`src/rtl/sw_job_sequencer.sv`:
```
// Sequences one Smith-Waterman job on Top: t load, start pulse, on-demand s chunk serving, score capture.
// Optional JOB_TIMEOUT_EN adds a CAL cycle limit (TIMEOUT_CYC) that aborts with o_timeout.
module sw_job_sequencer #(
  parameter int unsigned T_ADDR_W  = 10,
  parameter int unsigned T_W       = 18,
  parameter int unsigned S_ADDR_W  = 8,
  parameter int unsigned S_W       = 128,
  parameter int unsigned S_LEN_W   = 15,
  parameter int unsigned CHUNK_LOG = 6,
  parameter int unsigned SCORE_W   = 16
`ifdef JOB_TIMEOUT_EN
  , parameter int unsigned TIMEOUT_CYC = 65535
`endif
) (
  input  logic                 clk,
  input  logic                 rst,
  input  logic                 i_job_start,
  input  logic [T_ADDR_W:0]    i_t_len,
  input  logic [S_LEN_W-1:0]   i_s_len,
  output logic                 o_job_busy,
  output logic                 o_job_done,
  output logic [SCORE_W-1:0]   o_score,
  output logic                 o_timeout,
  output logic [T_ADDR_W-1:0]  o_t_addr,
  input  logic [T_W-1:0]       i_t_rdata,
  output logic [S_ADDR_W-1:0]  o_s_addr,
  input  logic [S_W-1:0]       i_s_rdata,
  output logic                 o_set_t,
  output logic                 o_start_cal,
  input  logic                 i_top_busy,
  output logic [T_W-1:0]       o_t,
  input  logic                 i_request_s,
  output logic [S_W-1:0]       o_s,
  output logic [CHUNK_LOG:0]   o_s_valid,
  input  logic [SCORE_W-1:0]   i_result,
  input  logic                 i_result_valid
);

  localparam int unsigned TL_W = T_ADDR_W + 1;
  localparam int unsigned SV_W = CHUNK_LOG + 1;
  localparam logic [S_LEN_W-1:0] CHUNK_CHARS = S_LEN_W'(1 << CHUNK_LOG);

  typedef enum logic [2:0] {IDLE, SET_T, LOAD_T, WAIT_T, START, CAL, DONE} state_t;

  state_t               state;
  logic [TL_W-1:0]      t_len_q;
  logic [TL_W-1:0]      t_cnt;
  logic                 t_vld;
  logic [S_LEN_W-1:0]   s_len_q;
  logic [S_LEN_W-1:0]   s_rem;
  logic [S_ADDR_W-1:0]  s_ptr;
  logic                 rd_pend;
  logic [SV_W-1:0]      rd_valid;
  logic                 s_vld;

  // Memory read data is forwarded in the cycle it returns, gated by a registered qualifier
  assign o_t = t_vld ? i_t_rdata : '0;
  assign o_s = s_vld ? i_s_rdata : '0;

`ifdef JOB_TIMEOUT_EN
  localparam int unsigned TO_W = $clog2(TIMEOUT_CYC + 1);
  logic [TO_W-1:0] to_cnt;
  logic            to_hit;
  assign to_hit = (to_cnt == TO_W'(TIMEOUT_CYC - 1));
`else
  assign o_timeout = 1'b0;
`endif

  always_ff @(posedge clk) begin
    if (rst) begin
      state       <= IDLE;
      t_len_q     <= '0;
      t_cnt       <= '0;
      t_vld       <= 1'b0;
      s_len_q     <= '0;
      s_rem       <= '0;
      s_ptr       <= '0;
      rd_pend     <= 1'b0;
      rd_valid    <= '0;
      s_vld       <= 1'b0;
      o_job_busy  <= 1'b0;
      o_job_done  <= 1'b0;
      o_score     <= '0;
      o_t_addr    <= '0;
      o_s_addr    <= '0;
      o_set_t     <= 1'b0;
      o_start_cal <= 1'b0;
      o_s_valid   <= '0;
`ifdef JOB_TIMEOUT_EN
      to_cnt      <= '0;
      o_timeout   <= 1'b0;
`endif
    end else begin
      o_set_t     <= 1'b0;
      o_start_cal <= 1'b0;
      o_job_done  <= 1'b0;
`ifdef JOB_TIMEOUT_EN
      o_timeout   <= 1'b0;
`endif
      // Chunk pipeline: address cycle -> data cycle
      rd_pend   <= 1'b0;
      s_vld     <= rd_pend;
      o_s_valid <= rd_pend ? rd_valid : '0;

      case (state)
        IDLE: begin
          if (i_job_start) begin
            o_job_busy <= 1'b1;
            o_score    <= '0;
            if (i_t_len == '0 || i_s_len == '0) begin
              o_job_done <= 1'b1;
              state      <= DONE;
            end else begin
              t_len_q  <= i_t_len;
              s_len_q  <= i_s_len;
              o_set_t  <= 1'b1;
              o_t_addr <= '0;
              state    <= SET_T;
            end
          end
        end
        SET_T: begin
          t_vld    <= 1'b1;
          t_cnt    <= '0;
          o_t_addr <= o_t_addr + T_ADDR_W'(1);
          state    <= LOAD_T;
        end
        LOAD_T: begin
          t_cnt <= t_cnt + TL_W'(1);
          if (t_cnt + TL_W'(1) == t_len_q) begin
            t_vld    <= 1'b0;
            o_t_addr <= '0;
            state    <= WAIT_T;
          end else begin
            o_t_addr <= o_t_addr + T_ADDR_W'(1);
          end
        end
        WAIT_T: begin
          if (!i_top_busy) begin
            o_start_cal <= 1'b1;
            s_ptr       <= '0;
            s_rem       <= s_len_q;
`ifdef JOB_TIMEOUT_EN
            to_cnt      <= '0;
`endif
            state       <= START;
          end
        end
        START: state <= CAL;
        CAL: begin
          if (i_result_valid) begin
            o_score    <= i_result;
            o_job_done <= 1'b1;
            s_vld      <= 1'b0;
            o_s_valid  <= '0;
            state      <= DONE;
          end
`ifdef JOB_TIMEOUT_EN
          else if (to_hit) begin
            o_score    <= '0;
            o_timeout  <= 1'b1;
            o_job_done <= 1'b1;
            s_vld      <= 1'b0;
            o_s_valid  <= '0;
            state      <= DONE;
          end
`endif
          else begin
`ifdef JOB_TIMEOUT_EN
            to_cnt <= to_cnt + TO_W'(1);
`endif
            // Last chunk of a pass wraps so s re-streams for the next pass
            if (i_request_s && !rd_pend && !s_vld) begin
              o_s_addr <= s_ptr;
              rd_pend  <= 1'b1;
              if (s_rem <= CHUNK_CHARS) begin
                rd_valid <= SV_W'(s_rem);
                s_ptr    <= '0;
                s_rem    <= s_len_q;
              end else begin
                rd_valid <= '1;
                s_ptr    <= s_ptr + S_ADDR_W'(1);
                s_rem    <= s_rem - CHUNK_CHARS;
              end
            end
          end
        end
        DONE: begin
          o_job_busy <= 1'b0;
          state      <= IDLE;
        end
        default: state <= IDLE;
      endcase
    end
  end

endmodule

```
`config.mk`:
```
export PLATFORM = asap7
export DESIGN_NAME = sw_job_sequencer
export DESIGN_NICKNAME = d
export VERILOG_FILES = /design/src/rtl/sw_job_sequencer.sv
export SDC_FILE = /design/constraint.sdc
export NUM_CORES = 1
export LEC_CHECK = 0
export ABC_AREA = 1
export BUFFER_PORTS_ARGS = -buffer_cell BUFx4_ASAP7_75t_R
export CORE_MARGIN = 2
export CORE_UTILIZATION = 49
export CORNER = TC
export CTS_BUF_LIST = BUFx8_ASAP7_75t_R
export DETAILED_ROUTE_END_ITERATION = 10
export HOLD_SLACK_MARGIN = 15.0
export PLACE_DENSITY = 0.89
export SYNTH_ARGS = -nofsm -noshare
export SYNTH_HDL_FRONTEND = slang
export SYNTH_SLANG_ARGS = --single-unit
```
`constraint.sdc`:
```
# times in ps, capacitances in fF
create_clock -name clk -period 430 [get_ports clk]
set_input_delay 64.5 -clock clk [delete_from_list [all_inputs] [get_ports clk]]
set_output_delay 64.5 -clock clk [all_outputs]
set_load 10 [all_outputs]
```
After elaboration in Yosys (flattened, before gate mapping). Index checks and enable logic that the tools add are counted.

Flip-flop bits (word level): 118. Input port bits: 194. Logic and storage cells: 110.

Magnitude comparators: 1. Mux-type cells: 43. $add $sub $neg: 4. Equality and inequality tests: 14. Bitwise logic cells: 6. Reductions and logical operators: 24.

Operator list (count): 128-bit two-way mux (1); 15-bit two-way mux (4); 16-bit two-way mux (2); 8-bit two-way mux (4); 16-bit case mux with 2 select lines (1); 10-bit two-way mux (3); 10-bit case mux with 3 select lines (1); 15-bit case mux with 2 select lines (1); 7-bit two-way mux (4); 11-bit case mux with 2 select lines (1); 18-bit two-way mux (1); 3-bit case mux with 6 select lines (1); 8-bit case mux with 2 select lines (1); 15-bit by 7-bit <= comparator with 1-bit output (second input constant) (1); 15-bit logical NOT (1); 3-bit two-way mux (5); 15-bit by 7-bit subtractor with 15-bit output (second input constant) (1); 2-bit inequality test (second input constant) (7); 3-bit AND reduction (4); 11-bit by 1-bit adder with 11-bit output (second input constant) (1); 11-bit == test (1); 11-bit logical NOT (1); 10-bit by 1-bit adder with 10-bit output (second input constant) (1); 1-bit two-way mux (10); other kinds (16) (34).

Depth between registers and ports, before layout. Gate-level depths: netlist (run 1).

Word-level depth: 6. Mapped depth: 13.

Worst setup path before layout (run 1). Ideal clock, no wire load.

Path type: register -> register. From: register o_t_addr[0]. To: register o_t_addr[9]. Arrival: 334.9 ps. Library setup time: 20.0 ps. Stages on the path, launching flop included: 12. Required time: 410.0 ps. Path slack: 75.1 ps. Path through: DFFHQNx1 INVx1 NAND2x1 NOR2x1 NAND2x1 NOR2x1 NAND2x1 NOR3x1 NAND3x1 OR2x2 NAND2x1 NOR2x2.

Longest elaborated chain between the ends: 3.

RTL lines: start: declaration (line 24) `output logic [T_ADDR_W-1:0] o_t_addr,`; start signal: assignment (line 125) `o_t_addr <= o_t_addr + T_ADDR_W'(1);`; start signal: assignment (line 135) `o_t_addr <= o_t_addr + T_ADDR_W'(1);`; 10-bit by 1-bit adder with 10-bit output (*) (line 125, 135); 10-bit two-way mux (line 130) `if (t_cnt + TL_W'(1) == t_len_q) begin`; 10-bit case mux with 3 select lines (*) (line 105) `case (state)`.

Mark *: on every way between the ends. The rest lies on a longest branch, timed or not. A chain may end at the register's enable or synchronous reset.

Worst setup path after layout (run 1).
From: register t_cnt[0]. To: register o_t_addr[5].

Longest elaborated chain between the ends: 4.

RTL lines: start: declaration (line 47) `logic [TL_W-1:0] t_cnt;`; start signal: assignment (line 129) `t_cnt <= t_cnt + TL_W'(1);`; 11-bit by 1-bit adder with 11-bit output (line 130); 11-bit == test (line 130); 10-bit two-way mux (line 130); 10-bit case mux with 3 select lines (line 105).

No other way between the ends.

==> results.json, run 1 <==
{
  "finalCritPeriodShare": 0.8872,
  "multi_input_area_sq_um": 57.45,
  "grt_util_all_layers": 0.1180,
  "final_nets": 1413,
  "finalMaxSlewViolations": 0,
  "max-slew-margin-rel": 0.4024,
  "fillers": 1037,
  "io_buffers": 384,
  "syn_inst": 853,
  "ys_ff_latch": 118,
  "hpwl_um": 2916,
  "p_seq_frac": 0.337,
  "cp.arrival_ps": 435,
  "placed_area_sq_um": 140.8,
  "cts_tree": "built",
  "rows": 52,
  "final-hold-violation-count": 0,
  "dr.pass1.iters": 2,
  "switchingPower_uw": 592.0,
  "pre_cts_slack_ps": 57.60,
  "p_int_uw": 888.7,
  "max_slew.worst_pin.slew_ps": 191.2,
  "num_antenna_cells": 0,
  "max_stage_delay_ps": 83,
  "globalplace.congestion": 0.6066,
  "core_sq_um": 200.9,
  "finalPower_mw": 1.481,
  "cts_setup_buffers": 0,
  "grt_max_degree": 64,
  "worst_hold_path.num_cells": 3,
  "yosysSeqAreaShare": 0.3398,
  "pwr_density_cell_mw_per_mm2": 10190,
  "cts.sinks": 118,
  "syn_nets": 1047,
  "hp-class": "in2reg",
  "area_growth_pct": 43.45,
  "cpMaxStageDelayCell": "DFFHQNx1",
  "grt_pass1_vias": 7975,
  "io_pins": 386,
  "routed_wl_um": 3409,
  "clock_latency_ps": 62,
  "timing.final.ws_setup_ps": 48.52,
  "regArea_sq_um": 34.41,
  "finalSetupViolCount": 0,
  "drtIter0Drc": 151,
  "die_area_sq_um": 337.7,
  "r2r_slack_ps": 49,
  "syn_area_sq_um": 101.3,
  "ant_nets": 0,
  "cp.required_ps": 484,
  "outcome": "finished clean",
  "fin_area_sq_um": 145.3,
  "maxCapViolCount": 0,
  "worst_r2r_endpoint": "o_t_addr[5]",
  "drc": 0,
  "switching_share": 0.3998,
  "min_to": "o_start_cal",
  "gr-total-overflow": 0,
  "regToRegStartpoint": "t_cnt[0]",
  "ctsRootBufferMaster": "BUFx8",
  "worstPathCellList": "NOR2x2 -> NAND3x2 -> NOR3x2 -> NAND2x1 -> AOI21x1 -> NOR2x1 -> NAND2x1 -> OAI21x1 -> AND3x2 -> NOR2x2",
  "fin_skew_ps": 3.830,
  "peakVddDrop_mv": 3.889,
  "clkTransAtPathRegs_ps": 14,
  "yosys-top-cells-area": "DFFHQNx1 34%, AND2x2 13%, NOR2x1 6.3%",
  "h-tree-depth": 4,
  "route.m4.wl_um": 577,
  "ys_warn_count": 1,
  "vias": 8602,
  "fin_hold_ws_ps": 35.96,
  "worst-path-max-fanout": 9,
  "p_clk_frac": 0.206,
  "synth_top_area_frac": 0.3398,
  "rsz0062_at_grt": "false",
  "drive_gt1_frac": 0.5724,
  "critPathLaunchType": "flip-flop",
  "die_x_um": 18.38,
  "worstRegToRegCells": 10,
  "criticalPathCategory": "reg2reg",
  "clock.fmax_ghz": 2.621,
  "wl_m3_um": 1500,
  "grt_pass1_wl_um": 4936,
  "synth_area_leader_cell": "DFFHQNx1",
  "cts-hold-fix-buffers": 0,
  "hold_start": "i_top_busy",
  "die-height_um": 18.38,
  "power.share.combinational": 0.457,
  "ys_types": 41,
  "crit_buf_inv": 0,
  "min_period_ps": 381.5,
  "tns_ps": 0,
  "p_leak_nw": 165.9,
  "initial_core_util": 0.5041,
  "crit_family": "simple AND/OR/NAND/NOR gates",
  "end_kind": "flip-flop",
  "viasPerCell": 6.448,
  "routedWlPerCell_um": 2.555,
  "cts-buffers-inserted": 17,
  "clk_path_buf_depth": 2,
  "cts_resized": 0,
  "wirelength_m2_um": 1063,
  "syn_area_per_cell_sq_um": 0.1187,
  "dr.max_layer_used": "M5"
}
placed cells by master, fill, tap and decap left out, types with 2 or more instances in the layout:
master and n:
INVx2 8, NAND3x1 6, BUFx8 22, AOI211x1 4, BUFx6f 3, NAND2x2 5, NOR3x2 2, INVx4 2
NOR3x1 6, INVx3 8, OA211x2 48, DFFHQNx1 118, AND2x2 151, AND3x1 19, AO32x1 7, BUFx3 6
NAND2x1 69, AND5x1 2, NOR2x1 73, XOR2x2 9, AND4x1 2, OR3x1 11, AOI21x1 31, BUFx4 384
XOR2x1 3, INVx1 117, NOR2x2 16, XNOR2x2 3, OA21x2 32, AO21x1 36, OAI22x1 7, OAI21x1 10
sequential cells by signal, indices dropped and copies added (netlist names):
name	flops
o_t_addr	10
t_len_q	11
s_ptr	8
state	3
t_vld	1
o_s_valid	7
rd_valid	7
s_vld	1
s_len_q	15
o_score	16
o_job_done	1
s_rem	15
t_cnt	11
o_set_t	1
o_s_addr	8
o_start_cal	1
rd_pend	1
o_job_busy	1
cell type report:
cell class / count / area share
inverter: 127 / 0.03964
clock inverter: 8 / 0.004014
clock buffer: 22 / 0.02650
timing repair buffer: 393 / 0.2764
tie: 1 / 0.0003011
tap: 104 / 0.02088
multi-input combinational: 561 / 0.3954
sequential: 118 / 0.2369
cell usage after synthesis:
cell and count:
AND2x2 151, AO221x1 1, OR2x2 1, OAI21x1 10
DFFHQNx1 118, AOI21x1 31, BUFx6f 1, XNOR2x1 1
BUFx12f 1, AND3x1 19, OA21x2 32, AND5x1 2
OA211x2 48, BUFx3 3, AOI221x1 1, AND4x1 2
XOR2x1 3, NOR2x2 16, OR3x1 11, NAND3x1 6
XNOR2x2 3, BUFx2 41, AOI211x1 4, TIELOx1 1
INVx2 5, INVx1 119, NAND2x1 69, INVx3 3
OAI22x1 7, AO32x1 7, NAND2x2 5, NOR2x1 73
NAND3x2 1, NOR3x2 2, AOI22x1 1, OA22x2 1
AO21x2 1, XOR2x2 9, AO21x1 36, AND3x2 1
NOR3x1 6
worst reg2reg max path: cells and delay by family (launching register included):
family          cells  stage delay (ps)
compound gates      2               40
simple gates        8              251
flops               1               83
per-stage QoR:
step	utilization	std cells
2_1_floorplan	-	853
3_3_place_gp	0.7010	1304
3_5_place_dp	0.7010	1304
4_1_cts	0.7231	1334
5_1_grt	0.7231	1334
6_report	0.7231	1334
routing by layer:
layer / up-vias / track usage
M1: 3431 / -
M2: 4309 / 0.2089
M3: 671 / 0.2243
M4: 191 / 0.09564
M5: 0 / 0.05486
M6: 0 / 0
M7: - / 0
logic make-up after synthesis:
| family | Yosys count | synth area share |
|---|---|---|
| AO/OA/AOI/OAI | 180 | 0.1982 |
| other | 1 | 0.0004319 |
| buffers and inverters | 173 | 0.09257 |
| XOR/XNOR | 16 | 0.02591 |
| flip-flops | 118 | 0.3398 |
| AND/OR/NAND/NOR | 365 | 0.3431 |
power groups by stage:
| stage | sequential, mW | combinational, mW | clock, mW |
|---|---|---|---|
| after CTS | 0.500 | 0.677 | 0.305 |
| after detailed placement | 0.510 | 0.674 | 0 |
| after floorplan | 0.491 | 0.548 | 0 |
| after global placement | 0.509 | 0.668 | 0 |
| after global routing | 0.503 | 0.701 | 0.316 |
| final | 0.499 | 0.677 | 0.305 |
worst max path at each step:
stage,startpoint,endpoint,slack [ps],cells after the start
detailed placement,state[0],s_ptr[3],58,10
global placement,t_cnt[0],o_t_addr[9],64,10
floorplan,o_t_addr[0],o_t_addr[9],75,11
finish,t_cnt[0],o_t_addr[5],49,10
CTS,t_cnt[0],o_t_addr[4],53,10
global route,state[1],o_score[15],36,9
Note: power is estimated with default switching activity, not from simulation.
==> run 2, diff against run 1 <==
CTS_BUF_LIST = BUFx16f_ASAP7_75t_R   (was BUFx8_ASAP7_75t_R)
==> results.json, run 2 (synthesized netlist as in run 1, its figures left out) <==
{
  "finalMaxSlewViolations": 0,
  "fin_skew_ps": 6.681,
  "p_clk_frac": 0.281,
  "final_nets": 1413,
  "die_x_um": 18.38,
  "maxCapViolCount": 0,
  "fillers": 1007,
  "outcome": "finished clean",
  "cp.required_ps": 472,
  "max_slew.worst_pin.slew_ps": 191.2,
  "cpMostUsedCell": "INVx1",
  "worst-path-max-fanout": 17,
  "initial_core_util": 0.5041,
  "min_period_ps": 381.0,
  "place_inst": 1304,
  "power.share.combinational": 0.413,
  "switchingPower_uw": 622.8,
  "final-hold-violation-count": 0,
  "ctsRootBufferMaster": "BUFx16f",
  "grt_util_all_layers": 0.1203,
  "max-slew-margin-rel": 0.4025,
  "dr.pass1.iters": 4,
  "cts-buffers-inserted": 17,
  "cp.arrival_ps": 423,
  "worstPathCellList": "INVx2 -> NOR2x2 -> NAND2x2 -> NOR2x1 -> INVx1 -> OAI21x1 -> AO21x2 -> INVx1 -> OA211x2",
  "cts_resized": 0,
  "cts_setup_buffers": 0,
  "io_buffers": 384,
  "final_common_cell": "BUFx4",
  "routed_wl_um": 3458,
  "core_sq_um": 200.9,
  "gr-total-overflow": 0,
  "pwr_density_cell_mw_per_mm2": 11130,
  "grt_pass1_vias": 8070,
  "rsz0062_at_grt": "false",
  "p_int_mw": 1.020,
  "p_seq_frac": 0.306,
  "hpwl_um": 2916,
  "ant_nets": 0,
  "vias": 8629,
  "top_regs": "o_score (16), s_len_q (15), s_rem (15)",
  "globalplace.congestion": 0.6066,
  "switching_share": 0.3790,
  "clkTransAtPathRegs_ps": 10,
  "tns_ps": 0,
  "top_register": "o_score",
  "grt_pass1_wl_um": 5030,
  "io_pins": 386,
  "cts_tree": "built",
  "drc": 0,
  "criticalPathCategory": "reg2reg",
  "cts.sinks": 118,
  "peakVddDrop_mv": 4.781,
  "die_area_sq_um": 337.7,
  "routedWlPerCell_um": 2.592,
  "finalSetupViolCount": 0,
  "finalCritPeriodShare": 0.8862,
  "cts-hold-fix-buffers": 0,
  "layout_common_cells": "384 x BUFx4, 151 x AND2x2, 118 x DFFHQNx1",
  "critPathLaunchType": "flip-flop",
  "max_stage_delay_ps": 69,
  "h-tree-depth": 4,
  "rows": 52,
  "end_kind": "flip-flop",
  "p_leak_nw": 170.4,
  "clock.fmax_ghz": 2.624,
  "cpMaxStageDelayCell": "DFFHQNx1",
  "viasPerCell": 6.469,
  "crit_buf_inv": 3,
  "hp-class": "in2reg",
  "die-height_um": 18.38,
  "num_antenna_cells": 0,
  "clock_latency_ps": 60,
  "crit_family": "compound AO/OA/AOI/OAI gates",
  "stdcell_count": 1334,
  "grt_max_degree": 64,
  "clk_path_buf_depth": 2,
  "drtIter0Drc": 177,
  "largest_reg_flops": 16,
  "area_growth_pct": 45.78,
  "drive_gt1_frac": 0.5724
}
[run 2: final timing paths]
path / from / end / slack (ps) / depth (start not counted)
worst max-delay path: state[1] / o_score[14] / 49 / 9
worst min-delay path: i_top_busy / o_start_cal / 39 / 3
worst max register to register: state[1] / o_score[14] / 49 / 9
worst min register to register: rd_valid[0] / o_s_valid[0] / 54 / 1
[run 2: area by class of cell]
| type | instances | area, sq um | share of cell area |
|---|---|---|---|
| clock buffers | 19 | 6.094 | 0.04128 |
| clock inverters | 11 | 0.6998 | 0.004740 |
| inverters | 127 | 5.759 | 0.03901 |
| multi-input cells | 561 | 57.45 | 0.3891 |
| flip-flops and latches | 118 | 34.41 | 0.2331 |
| well taps | 104 | 3.033 | 0.02054 |
| tie cells | 1 | 0.04374 | 0.0002963 |
| repair buffers | 393 | 40.15 | 0.2720 |
[run 2: power groups by stage]
stage / Combinational (mW) / Sequential (mW) / Clock (mW)
final: 0.678 / 0.503 / 0.462
after global routing: 0.704 / 0.506 / 0.475
after CTS: 0.680 / 0.503 / 0.464
after detailed placement: 0.674 / 0.510 / 0
after global placement: 0.668 / 0.509 / 0
after floorplan: 0.548 / 0.491 / 0
[run 2: through the flow]
| stage | util | hold WS [ps] | worst slack (ps) | power (mW) | instance area, sq um |
|---|---|---|---|---|---|
| global route | 0.7348 | 38.85 | 33.45 | 1.686 | 147.6 |
| CTS | 0.7348 | 38.63 | 53.89 | 1.647 | 147.6 |
| detailed placement | 0.7010 | 54.99 | 57.60 | 1.184 | 140.8 |
| finish | 0.7348 | 39.39 | 48.95 | 1.643 | 147.6 |
| floorplan | - | 51.43 | 75.10 | 1.039 | 101.3 |
| global placement | 0.7010 | 53.07 | 64.44 | 1.177 | 140.8 |
[run 2: worst register-to-register path: cells and delay by family (launching register included)]
kind	cells	stage delay, ps
buffers and inverters	3	117
AOI/OAI and AO/OA	3	116
and+or+nand+nor	3	65
DFF	1	69
[run 2: metal layers]
layer | wire length (um) | track usage | vias to the layer above
M5 | 268 | 0.05392 | 0
M1 | - | - | 3433
M6 | 0 | 0 | 0
M3 | 1546 | 0.2335 | 701
M7 | 0 | 0 | -
M4 | 585 | 0.09484 | 200
M2 | 1059 | 0.2117 | 4295
==> run 3, diff against run 2 <==
CORE_ASPECT_RATIO = 1.25   (was default)
==> results.json, run 3 (synthesized netlist as in run 1, its figures left out) <==
{
  "max-slew-margin-rel": 0.3896,
  "final_nets": 1412,
  "globalplace.congestion": 0.6485,
  "fin_skew_ps": 6.441,
  "top_register": "o_score",
  "placed_area_sq_um": 141.1,
  "cts.sinks": 118,
  "num_antenna_cells": 0,
  "die-height_um": 20.07,
  "cts-hold-fix-buffers": 0,
  "gr-total-overflow": 0,
  "cp.arrival_ps": 429,
  "cts_tree": "built",
  "grt_util_all_layers": 0.1238,
  "tns_ps": 0,
  "hpwl_um": 3001,
  "pwr_density_cell_mw_per_mm2": 11350,
  "layout_common_cells": "384 x BUFx4, 151 x AND2x2, 120 x INVx1",
  "critPathLaunchType": "flip-flop",
  "drtIter0Drc": 201,
  "clkTransAtPathRegs_ps": 10,
  "drive_gt1_frac": 0.5703,
  "maxCapViolCount": 0,
  "core_sq_um": 200.4,
  "outcome": "finished clean",
  "grt_max_degree": 70,
  "initial_core_util": 0.5053,
  "grt_pass1_vias": 8281,
  "finalCritPeriodShare": 0.8849,
  "clk_path_buf_depth": 2,
  "finish.utilization": 0.7415,
  "peakVddDrop_mv": 4.881,
  "drc": 0,
  "rows": 58,
  "hp-class": "in2reg",
  "io_buffers": 384,
  "dr.max_layer_used": "M5",
  "final_common_cell": "BUFx4",
  "h-tree-depth": 4,
  "clock_latency_ps": 60,
  "io_pins": 386,
  "fin_area_sq_um": 148.6,
  "die_x_um": 16.86,
  "clock.fmax_ghz": 2.628,
  "routedWlPerCell_um": 2.666,
  "finalPower_mw": 1.687,
  "criticalPathCategory": "reg2reg",
  "cp.required_ps": 478,
  "wl_m3_um": 1630,
  "grt_pass1_wl_um": 5107,
  "p_leak_nw": 171.3,
  "end_kind": "flip-flop",
  "top_regs": "o_score (16), s_len_q (15), s_rem (15)",
  "ctsRootBufferMaster": "BUFx16f",
  "max_slew.worst_pin.slew_ps": 195.3,
  "rsz0062_at_grt": "false",
  "fin_hold_ws_ps": 37.09,
  "cts_setup_buffers": 0,
  "route.m4.wl_um": 716,
  "ant_nets": 0,
  "viasPerCell": 6.649,
  "cts_resized": 0,
  "final-hold-violation-count": 0,
  "largest_reg_flops": 16,
  "area_growth_pct": 46.75,
  "cts-buffers-inserted": 17,
  "wirelength_m2_um": 1059,
  "worst-path-max-fanout": 9,
  "finalSetupViolCount": 0,
  "min_period_ps": 380.5,
  "vias": 8956,
  "routed_wl_um": 3591,
  "dr.pass1.iters": 4,
  "finalMaxSlewViolations": 0,
  "die_area_sq_um": 338.4
}
[run 3: critical path: stages, from the launching register on]
cell and delay [ps]:
DFFHQNx1 81, NOR2x2 41, NAND3x2 34, NOR3x2 27, NAND2x2 20, AOI21x1 14, NOR2x1 15, NAND2x1 12
OAI21x1 25, AND3x2 76, NOR2x2 19
[run 3: per-stage QoR]
stage / setup slack (ps) / cells
after global placement: 64.23 / 1315
after detailed placement: 57.42 / 1315
final: 49.50 / 1347
after CTS: 49.35 / 1347
after floorplan: 75.10 / 853
after global routing: 35.39 / 1347
[run 3: final timing paths]
path                    start     endpoint  slack [ps]  depth (start not counted)
setup / recovery     t_cnt[0]  o_t_addr[8]          49                         10
hold / removal     i_top_busy  o_start_cal          37                          3
setup reg to reg     t_cnt[0]  o_t_addr[8]          49                         10
hold reg to reg   o_t_addr[0]  o_t_addr[0]          53                          1
[run 3: final cells by class]
cell class	count	area (sq um)
multi-input cells	561	57.45
fillers	965	51.80
repair buffers	392	40.07
flip-flops and latches	118	34.41
clock buffers	21	6.736
inverters	127	5.759
well taps	116	3.383
clock inverters	11	0.7727
tie cells	1	0.04374
[run 3: where the power goes]
group | switching (mW) | internal (mW)
logic | 0.410 | 0.267
registers | 0.0585 | 0.444
clock network | 0.165 | 0.341
[run 3: routing by layer]
| metal | GRT usage | up-vias |
|---|---|---|
| M7 | 0 | - |
| M6 | 0 | 0 |
| M5 | 0.03853 | 0 |
| M4 | 0.1098 | 167 |
| M3 | 0.2436 | 763 |
| M2 | 0.2180 | 4597 |
| M1 | - | 3429 |
